==> src/rtl/mod_call_arbiter.sv <==
// Round-robin arbiter that lets four upstream requesters share one
// downstream call port. Each call is a four-phase handshake (CALL, DRAIN)
// guarded by a cycle budget; a blown budget still completes the call
// upstream but raises a sticky error that names the first offender.
module mod_call_arbiter #(
   parameter int N       = 4,
   parameter int WIDTH   = 32,
   parameter int TIMEOUT = 255
) (
   input  logic               clk,
   input  logic               rst_n,
   input  logic [N-1:0]       up_req,
   input  logic [N*WIDTH-1:0] up_arg,
   output logic [N-1:0]       up_ack,
   output logic               dn_req,
   output logic [WIDTH-1:0]   dn_arg,
   input  logic               dn_ack,
   input  logic               err_clr,
   output logic               busy,
   output logic               timeout_err,
   output logic [1:0]         err_id
);

   localparam int CW = $clog2(TIMEOUT + 1);
   localparam logic [CW-1:0] CNT_MAX = CW'(TIMEOUT);

   typedef enum logic [1:0] {
      IDLE,
      CALL,
      DRAIN,
      DONE
   } state_t;

   state_t           state_q, state_d;
   logic [1:0]       ptr_q, ptr_d;
   logic [1:0]       g_q, g_d;
   logic [CW-1:0]    cnt_q, cnt_d;
   logic             dn_req_q, dn_req_d;
   logic [WIDTH-1:0] dn_arg_q, dn_arg_d;
   logic [N-1:0]     up_ack_q, up_ack_d;
   logic             timeout_err_q, timeout_err_d;
   logic [1:0]       err_id_q, err_id_d;

   logic [1:0]       grant;
   logic [1:0]       idx;
   logic [WIDTH-1:0] grant_arg;
   logic [CW-1:0]    cnt_inc;
   logic             tmo_evt;

   // Round-robin pick: scan downward so the last hit is the requester closest above ptr.
   always_comb begin
      grant = ptr_q;
      idx   = '0;
      for (int k = N - 1; k >= 0; k--) begin
         idx = ptr_q + 2'(k);
         if (up_req[idx]) begin
            grant = idx;
         end
      end
   end

   assign grant_arg = up_arg[int'(grant) * WIDTH +: WIDTH];

   // The call budget saturates instead of wrapping so a stuck downstream cannot alias to a small count.
   assign cnt_inc = (cnt_q == CNT_MAX) ? cnt_q : cnt_q + CW'(1);

   // Call sequencing: grant in IDLE, wait for ack in CALL, wait for ack release in DRAIN, ack upstream in DONE.
   always_comb begin
      state_d  = state_q;
      ptr_d    = ptr_q;
      g_d      = g_q;
      cnt_d    = cnt_q;
      dn_req_d = dn_req_q;
      dn_arg_d = dn_arg_q;
      up_ack_d = '0;
      tmo_evt  = 1'b0;
      unique case (state_q)
         IDLE: begin
            if (|up_req) begin
               g_d      = grant;
               dn_arg_d = grant_arg;
               dn_req_d = 1'b1;
               cnt_d    = '0;
               state_d  = CALL;
            end
         end
         CALL: begin
            cnt_d = cnt_inc;
            if (dn_ack) begin
               dn_req_d = 1'b0;
               state_d  = DRAIN;
            end else if (cnt_inc == CNT_MAX) begin
               dn_req_d = 1'b0;
               tmo_evt  = 1'b1;
               state_d  = DRAIN;
            end
         end
         DRAIN: begin
            cnt_d = cnt_inc;
            if (!dn_ack) begin
               up_ack_d[g_q] = 1'b1;
               state_d       = DONE;
            end else if (cnt_inc == CNT_MAX) begin
               up_ack_d[g_q] = 1'b1;
               tmo_evt       = 1'b1;
               state_d       = DONE;
            end
         end
         DONE: begin
            ptr_d   = g_q + 2'd1;
            state_d = IDLE;
         end
         default: begin
            state_d = IDLE;
         end
      endcase
   end

   // Sticky error: a clear in the same cycle as a new timeout loses, and the new offender is recorded.
   always_comb begin
      timeout_err_d = timeout_err_q;
      err_id_d      = err_id_q;
      if (err_clr) begin
         timeout_err_d = 1'b0;
         err_id_d      = '0;
      end
      if (tmo_evt) begin
         if (!timeout_err_d) begin
            err_id_d = g_q;
         end
         timeout_err_d = 1'b1;
      end
   end

   // State and output registers; reset abandons any call in flight without acking it.
   always_ff @(posedge clk) begin
      if (!rst_n) begin
         state_q       <= IDLE;
         ptr_q         <= '0;
         g_q           <= '0;
         cnt_q         <= '0;
         dn_req_q      <= 1'b0;
         dn_arg_q      <= '0;
         up_ack_q      <= '0;
         timeout_err_q <= 1'b0;
         err_id_q      <= '0;
      end else begin
         state_q       <= state_d;
         ptr_q         <= ptr_d;
         g_q           <= g_d;
         cnt_q         <= cnt_d;
         dn_req_q      <= dn_req_d;
         dn_arg_q      <= dn_arg_d;
         up_ack_q      <= up_ack_d;
         timeout_err_q <= timeout_err_d;
         err_id_q      <= err_id_d;
      end
   end

   assign up_ack      = up_ack_q;
   assign dn_req      = dn_req_q;
   assign dn_arg      = dn_arg_q;
   assign busy        = (state_q != IDLE);
   assign timeout_err = timeout_err_q;
   assign err_id      = err_id_q;

endmodule

==> config.mk <==
export PLATFORM = ihp-sg13g2
export DESIGN_NAME = mod_call_arbiter
export DESIGN_NICKNAME = d
export VERILOG_FILES = /design/src/rtl/mod_call_arbiter.sv
export SDC_FILE = /design/constraint.sdc
export NUM_CORES = 1
export LEC_CHECK = 0
export BUFFER_PORTS_ARGS = -buffer_cell sg13g2_buf_2
export CAP_MARGIN = 20
export CELL_PAD_IN_SITES_DETAIL_PLACEMENT = 0
export CELL_PAD_IN_SITES_GLOBAL_PLACEMENT = 1
export CORE_ASPECT_RATIO = 1.4
export CORE_MARGIN = 17
export CORE_UTILIZATION = 37
export DETAILED_ROUTE_END_ITERATION = 10
export HOLD_SLACK_MARGIN = 0.12
export PLACE_DENSITY = 0.84
export SYNTH_ARGS = -nofsm -noshare
export SYNTH_HDL_FRONTEND = slang
export SYNTH_SLANG_ARGS = --single-unit
==> constraint.sdc <==
create_clock -name clk -period 1.2 [get_ports clk]
set_input_delay 0.06 -clock clk [delete_from_list [all_inputs] [get_ports clk]]
set_output_delay 0.06 -clock clk [all_outputs]
set_load 0.05 [all_outputs]
==> results of run 1 <==
## where the power goes
group | switching (mW) | total (mW) | internal, mW
registers | 0.0568 | 2.69 | 2.63
logic | 0.590 | 1.13 | 0.545
clock network | 0.436 | 0.994 | 0.557
## worst reg2reg max path, delay by kind of cell (launching register included)
kind                   cells  stage delay, ns
DFF                        1            0.20
muxes                      1            0.13
AOI/OAI and AO/OA          2            0.14
and+or+nand+nor            2            0.18
buffers and inverters      4            0.40
## timing repair
item | CTS | global route
hold endpoints to repair | 3 | 0
hold buffers | 2 | 0
pin swaps | 1 | 21
resized for setup | 12 | 18
cloned | 0 | 0
setup endpoints to repair | 33 | 35
setup buffers | 1 | 5
## cell type report
type,instances,area share
Sequential cell,54,0.305
Multi-Input combinational cell,268,0.348
Timing Repair Buffer,228,0.268
Clock inverter,2,0.00125
Inverter,15,0.00939
Tie cell,54,0.0451
Clock buffer,9,0.0244
## per-stage QoR
step | worst slack, ns | TNS [ns] | cell area, um^2
6_report | 0.0413 | 0 | 8700
2_1_floorplan | 0.0408 | 0 | 6370
4_1_cts | 0.000861 | 0 | 8520
3_3_place_gp | -0.0437 | -0.786 | 8190
3_5_place_dp | -0.0854 | -1.79 | 8190
5_1_grt | -0.0299 | -0.332 | 8700
## synthesized netlist by cell type, drive strengths merged (5+ instances only)
master,n,area share
nor2b,12,0.018
a22oi,41,0.074
nor2,12,0.016
a21oi,6,0.0091
mux2,67,0.20
and2,6,0.0091
and3,5,0.011
o21ai,21,0.032
nand2b,5,0.0076
dfrbpq,54,0.44
inv,15,0.014
buf,23,0.039
nand2,76,0.092
## flip-flops by register name, summed over array words and instances, names as in the netlist
register	count
up_ack	4
g_q	2
state_q	2
dn_arg	32
timeout_err	1
ptr_q	2
dn_req	1
err_id	2
cnt_q	8
## kinds of logic (layout without fill, tap and decap cells)
| kind of cell | after synthesis | in the layout | synth area share |
|---|---|---|---|
| and+or+nand+nor | 129 | 129 | 0.176 |
| other | 1 | 54 | 0.00121 |
| muxes | 67 | 67 | 0.203 |
| AOI/OAI and AO/OA | 69 | 69 | 0.117 |
| buffers and inverters | 38 | 254 | 0.0525 |
| DFF | 54 | 54 | 0.442 |
| xor gates and xnor gates | 3 | 3 | 0.00728 |
## metal layers
layer / vias up / GRT usage / wire length [um] / share of wire
Metal1: 1790 / - / - / -
Metal4: 0 / 0.00140 / 263 / 0.017
Metal5: - / 0 / 0 / 0
Metal2: 1413 / 0.209 / 8940 / 0.58
Metal3: 51 / 0.115 / 6130 / 0.40
## path summary, 6_finish.rpt
path / from / cells past startpoint / slack [ns] / end
max: ptr_q[1]$_SDFFE_PN0P_ / 9 / 0.04 / dn_arg[8]$_SDFFE_PN0P_
min: up_arg[107] / 4 / 0.16 / dn_arg[11]$_SDFFE_PN0P_
max reg2reg: ptr_q[1]$_SDFFE_PN0P_ / 9 / 0.04 / dn_arg[8]$_SDFFE_PN0P_
min reg2reg: err_id[0]$_SDFF_PN0_ / 2 / 0.32 / err_id[0]$_SDFF_PN0_
==> metrics.log, run 1 <==
[metrics] WP data required: 1.26 ns
[metrics] Final nets: 766
[metrics] routed via count divided by cell count: 5.17
[metrics] most used flip-flop cell after synthesis: dfrbpq_1
[metrics] Critical Path Source Type: flip-flop
[metrics] ANT nets after route: 0
[metrics] DP Cell Count: 611
[metrics] gate count of the mapped netlist: 361
[metrics] share of synthesized area occupied by flip-flops and latches: 0.442
[metrics] critical-path cell with the highest stage delay: dfrbpq_2
[metrics] skew final: 0.00596 ns
[metrics] number of DRC markers in iteration 0: 185
[metrics] type of the most critical hold path: input port to flip-flop
[metrics] number of global-route vias before repair: 3,394
[metrics] max-slew violation count: 0
[metrics] site row count: 39
[metrics] maximum number of pins on one net before global-route repair: 9
[metrics] synthesis-stage register bit count: 54
[metrics] DIE AREA: 26,100 um^2
[metrics] cells traversed along the worst timing path: buf_2 -> o21ai_1 -> nand4_1 -> buf_2 -> buf_8 -> buf_8 -> mux2_1 -> a22oi_1 -> nand2_1
[metrics] Avg Synthesized Cell Area: 16.6 um^2
[metrics] count of maximum capacitance violations: 0
[metrics] peak supply drop: 0.00926 V
[metrics] total overflow reported by the global router: 0
[metrics] number of clock buffers inserted by TritonCTS: 9
[metrics] Layout fillers: 912
[metrics] fin crit period: 1.16 ns
[metrics] clock latency reported for the late side of the worst-skew pair: 0.18 ns
[metrics] clock slew at the register clock pins of the worst setup and hold paths: 0.03 ns
[metrics] die width: 141 um
[metrics] H-tree lvl count: 3
[metrics] RSZ-0062 raised after global routing: yes
[metrics] layout-stage area growth over the synthesis result: 45.4%
[metrics] number of antenna violations at the first check in global routing: 0
[metrics] starting density of the core: 0.379
[metrics] worst slew margin relative to its limit: 0.896
[metrics] number of buffer and inverter stages on the critical path: 4
[metrics] via count: 3,254
[metrics] diode insertion count for antenna repair: 0
[metrics] tapcells inserted: 0
[metrics] summed instance area of the synthesized netlist: 5980 um^2
[metrics] first-pass GRT wire length: 22,700 um
[metrics] number of max-fanout violations in the final report: 0
[metrics] area of the core: 15,800 um^2
[metrics] clk sinks: 54
[metrics] Max Buffers Root-to-Sink: 2
[metrics] largest driver fanout on the critical path: 7
[metrics] share of final-layout standard cells stronger than drive strength 1: 0.354
[metrics] total area of multi-input combinational cells: 3020 um^2
[metrics] number of detailed-route iterations in the first pass: 4
[metrics] global-route usage over all layers: 0.0787
[metrics] leakage power: 497 nW
[metrics] post-route core utilization: 0.551
[metrics] count of non-filler cells in the finished layout: 630
[metrics] last weighted congestion value of the routability-driven placer: 0.600
[metrics] CP endpoint kind: flip-flop
[metrics] average routed wire per standard cell: 24.4 um
[metrics] cell area power density: 554 nW/um^2
[metrics] Port Buffer Count: 176
[metrics] data arrival time of the critical path: 1.22 ns
[metrics] final worst path period share: 0.966
[metrics] category of the most critical setup path: flip-flop to flip-flop
[metrics] number of setup violations in the final report: 0
[metrics] overall routed net length: 15,300 um
[metrics] die height: 184 um
[metrics] synth unique cells: 26
[metrics] Register Area: 2650 um^2
[metrics] transition time at the pin with the least slew margin: 0.260 ns
[metrics] clock tree from TritonCTS: done
[metrics] detailed placer's ending HPWL: 12,900 um
[metrics] drt drc: 0
[metrics] Warnings, synthesis: 1
[metrics] total power of the final layout: 4.82 mW
[metrics] worst-case hold slack: 0.155 ns
[metrics] run status: complete, no violations
[metrics] I/O Pins: 177
[metrics] CTS Root Cell: buf_8
[metrics] slowest cell delay on critical path: 0.20 ns
[metrics] CP delay by family, top: buffers and inverters
[metrics] commonest non-fill, non-tap cell in the layout: buf_2
[metrics] max frequency: 863 MHz
[metrics] number of hold-slack violations in the final timing report: 0
[metrics] highest-count cells in the layout ignoring fill and taps: buf_2, nand2_1, mux2_1
No activity file was read; power rests on OpenSTA's default activity.
==> inputs of run 2 (changes only) <==
SLEW_MARGIN = 20   (was default)
clock period = 1.1 ns   (was 1.2 ns; I/O delays follow)
==> run 2 against run 1 <==
  * The run now ends with negative setup slack unresolved
  * Worst setup slack got worse by 0.14 ns
  * Register-to-register slack worse by 0.14 ns
  * Maximum frequency decreased by 3.3%
  * Clock skew shrank 0.0034 ns
  * Worst hold slack got worse by 0.0039 ns
  * Critical path type unchanged
==> metrics.log, run 2 (synthesis results as in run 1) <==
[metrics] drt drc: 0 (unchanged)
[metrics] share of final-layout standard cells stronger than drive strength 1: 0.374 (was 0.354)
[metrics] total power of the final layout: 5.32 mW (was 4.82 mW)
[metrics] least setup slack across all paths after layout: -0.0985 ns (was 0.0413 ns)
[metrics] number of DRC markers in iteration 0: 152 (was 185)
[metrics] post-layout instance area: 9120 um^2 (was 8700 um^2)
[metrics] DIE AREA: 26,100 um^2 (unchanged)
[metrics] die width: 141 um (unchanged)
[metrics] combinational share of power: 0.247 (was 0.235)
[metrics] origin of the critical flop-to-flop path: ptr_q[1]$_SDFFE_PN0P_ (unchanged)
[metrics] placed instance area: 8410 um^2 (was 8190 um^2)
[metrics] tapcells inserted: 0 (unchanged)
[metrics] switching power of the nets: 1.18 mW (was 1.08 mW)
[metrics] Port Buffer Count: 176 (unchanged)
[metrics] Final nets: 791 (was 766)
[metrics] starting density of the core: 0.379 (unchanged)
[metrics] max-slew violation count: 0 (unchanged)
[metrics] count of non-filler cells in the finished layout: 655 (was 630)
[metrics] CTS Root Cell: buf_8 (unchanged)
[metrics] RSZ-0062 raised after global routing: yes (unchanged)
[metrics] number of detailed-route iterations in the first pass: 4 (unchanged)
[metrics] total overflow reported by the global router: 0 (unchanged)
[metrics] number of setup violations in the final report: 32 (was 0)
[metrics] count of maximum capacitance violations: 0 (unchanged)
[metrics] layout-stage area growth over the synthesis result: 52.6% (was 45.4%)
[metrics] R2R setup slack: -0.1 ns (was 0.04 ns)
[metrics] type of the most critical hold path: input port to flip-flop (unchanged)
[metrics] WP data required: 1.16 ns (was 1.26 ns)
[metrics] fraction of power spent switching nets: 0.222 (was 0.225)
[metrics] hold path cells: 4 (unchanged)
[metrics] Int Pwr: 4.13 mW (was 3.74 mW)
[metrics] cell area power density: 583 nW/um^2 (was 554 nW/um^2)
[metrics] number of antenna violations at the first check in global routing: 0 (unchanged)
[metrics] leakage power: 479 nW (was 497 nW)
[metrics] number of max-fanout violations in the final report: 0 (unchanged)
[metrics] last weighted congestion value of the routability-driven placer: 0.609 (was 0.600)
[metrics] H-tree lvl count: 3 (unchanged)
[metrics] Critical Path Source Type: flip-flop (unchanged)
[metrics] detailed placer's ending HPWL: 13,100 um (was 12,900 um)
[metrics] terminating pin of the worst hold path: dn_arg[5]$_SDFFE_PN0P_ (was dn_arg[11]$_SDFFE_PN0P_)
[metrics] first-pass GRT wire length: 23,500 um (was 22,700 um)
[metrics] CP delay by family, top: buffers and inverters (unchanged)
[metrics] failing checks: negative setup slack
[metrics] final worst path period share: 1.09 (was 0.966)
[metrics] skew final: 0.00255 ns (was 0.00596 ns)
[metrics] slowest cell delay on critical path: 0.22 ns (was 0.20 ns)
[metrics] clock latency reported for the late side of the worst-skew pair: 0.17 ns (was 0.18 ns)
[metrics] global-route usage over all layers: 0.0802 (was 0.0787)
[metrics] portion of total power attributed to the clock network: 0.201 (was 0.206)
[metrics] length in cells of the worst reg-to-reg path: 9 (unchanged)
[metrics] Max Buffers Root-to-Sink: 2 (unchanged)
[metrics] number of hold-slack violations in the final timing report: 0 (unchanged)
[metrics] end of the worst register-to-register path: dn_arg[5]$_SDFFE_PN0P_ (was dn_arg[8]$_SDFFE_PN0P_)
[metrics] pre-CTS setup slack: -0.149 ns (was -0.0854 ns)
[metrics] number of global-route vias before repair: 3,565 (was 3,394)
[metrics] number of clock buffers inserted by TritonCTS: 9 (unchanged)
[metrics] routed via count divided by cell count: 5.04 (was 5.17)
[metrics] peak supply drop: 0.00801 V (was 0.00926 V)
[metrics] category of the most critical setup path: flip-flop to flip-flop (unchanged)
[metrics] site row count: 39 (unchanged)
[metrics] via count: 3,303 (was 3,254)
[metrics] I/O Pins: 177 (unchanged)
[metrics] average routed wire per standard cell: 24.0 um (was 24.4 um)
[metrics] diode insertion count for antenna repair: 0 (unchanged)
[metrics] worst slew margin relative to its limit: 0.938 (was 0.896)
[metrics] clk sinks: 54 (unchanged)
[metrics] largest driver fanout on the critical path: 7 (unchanged)
[metrics] critical-path cell with the highest stage delay: dfrbpq_2 (unchanged)
[metrics] most frequent CP cell: buf_4
[metrics] area of the core: 15,800 um^2 (unchanged)
[metrics] commonest non-fill, non-tap cell in the layout: buf_2 (unchanged)
[metrics] Layout fillers: 882 (was 912)
[metrics] data arrival time of the critical path: 1.26 ns (was 1.22 ns)
[metrics] transition time at the pin with the least slew margin: 0.156 ns (was 0.260 ns)
[metrics] die height: 184 um (unchanged)
[metrics] ANT nets after route: 0 (unchanged)
[metrics] run status: complete, but fails checks (was complete, no violations)
[metrics] DP Cell Count: 630 (was 611)
[metrics] flip-flop count of the largest register after layout: 32 (unchanged)
[metrics] CP endpoint kind: flip-flop (unchanged)
[metrics] max frequency: 834 MHz (was 863 MHz)
[metrics] overall routed net length: 15,700 um (was 15,300 um)
[metrics] post-route core utilization: 0.578 (was 0.551)
[metrics] number of buffer and inverter stages on the critical path: 4 (unchanged)
[metrics] clock tree from TritonCTS: done (unchanged)
[metrics] maximum number of pins on one net before global-route repair: 9 (unchanged)
[metrics] cells traversed along the worst timing path: buf_8 -> o21ai_1 -> nand4_1 -> buf_2 -> buf_4 -> buf_4 -> mux2_1 -> a22oi_1 -> nand2_1 (was buf_2 -> o21ai_1 -> nand4_1 -> buf_2 -> buf_8 -> buf_8 -> mux2_1 -> a22oi_1 -> nand2_1)
[metrics] Reg power frac: 0.552 (was 0.558)
[metrics] clock slew at the register clock pins of the worst setup and hold paths: 0.03 ns (about the same)
[metrics] highest-count cells in the layout ignoring fill and taps: buf_2, nand2_1, mux2_1 (unchanged)
[metrics] Worst Min Path Start: up_arg[69] (was up_arg[107])
[metrics] fin crit period: 1.20 ns (was 1.16 ns)
run 2: changes by cell type in the layout (fill, tap and decap cells not counted), moves of 2 or more:
cell / previous run / this run
buf_16: 0 / 6
buf_1: 20 / 35
buf_2: 184 / 186
nor2b_2: 2 / 5
buf_8: 27 / 22
nor3_1: 3 / 1
nor3_2: 0 / 2
buf_4: 4 / 11
nor2b_1: 10 / 7
run 2: power groups by stage:
stage          Sequential [mW]  Combinational, mW  Clock [mW]
2_1_floorplan             3.19              0.512           0
6_report                  2.93               1.31        1.07
5_1_grt                   2.95               1.41        1.18
3_3_place_gp              2.95               1.18           0
3_5_place_dp              2.96               1.20           0
4_1_cts                   2.93               1.28        1.10
run 2: how the worst max path moves through the flow:
stage | from | endpoint | slack [ns] | cells past startpoint
floorplan | state_q[1]$_SDFFE_PN0P_ | dn_arg[10]$_SDFFE_PN0P_ | -0.05 | 8
global placement | ptr_q[0]$_SDFFE_PN0P_ | dn_arg[22]$_SDFFE_PN0P_ | -0.09 | 8
detailed placement | ptr_q[1]$_SDFFE_PN0P_ | dn_arg[18]$_SDFFE_PN0P_ | -0.15 | 8
CTS | ptr_q[1]$_SDFFE_PN0P_ | dn_arg[31]$_SDFFE_PN0P_ | -0.07 | 9
global route | ptr_q[1]$_SDFFE_PN0P_ | dn_arg[11]$_SDFFE_PN0P_ | -0.20 | 9
finish | ptr_q[1]$_SDFFE_PN0P_ | dn_arg[5]$_SDFFE_PN0P_ | -0.1 | 9
run 2: layer usage:
layer / vias to the layer above / track usage / routed length, um
Metal5: - / 0 / 0
Metal4: 0 / 0.000878 / 270
Metal3: 45 / 0.111 / 5960
Metal2: 1422 / 0.221 / 9510
Metal1: 1836 / - / -
run 2: layout make-up:
class	instances	area [um^2]	share of cell area
clock buffers	9	212	0.0233
flip-flops and latches	54	2650	0.291
tie cells	54	392	0.0430
multi-input cells	268	3060	0.336
repair buffers	253	2710	0.297
clock inverters	2	10.9	0.00119
inverters	15	83.5	0.00915
run 2: what timing repair did:
action,4_1_cts,5_1_grt
gates resized for setup,30,19
endpoints found under the hold margin,4,0
hold buffers,2,0
setup buffers,8,4
pin swaps,9,19
endpoints found under the setup margin,35,44
run 2: worst reg2reg max path: stages, from the launching register on:
cell,delay (ns)
dfrbpq_2,0.22
buf_8,0.09
o21ai_1,0.05
nand4_1,0.05
buf_2,0.11
buf_4,0.14
buf_4,0.13
mux2_1,0.17
a22oi_1,0.08
nand2_1,0.06
run 2: per-stage QoR:
step	setup TNS [ns]	hold slack (ns)
after floorplan	-1.46	0.214
after global placement	-1.91	0.255
after detailed placement	-3.67	0.247
after CTS	-1.42	0.142
after global routing	-5.70	0.142
final	-2.18	0.151
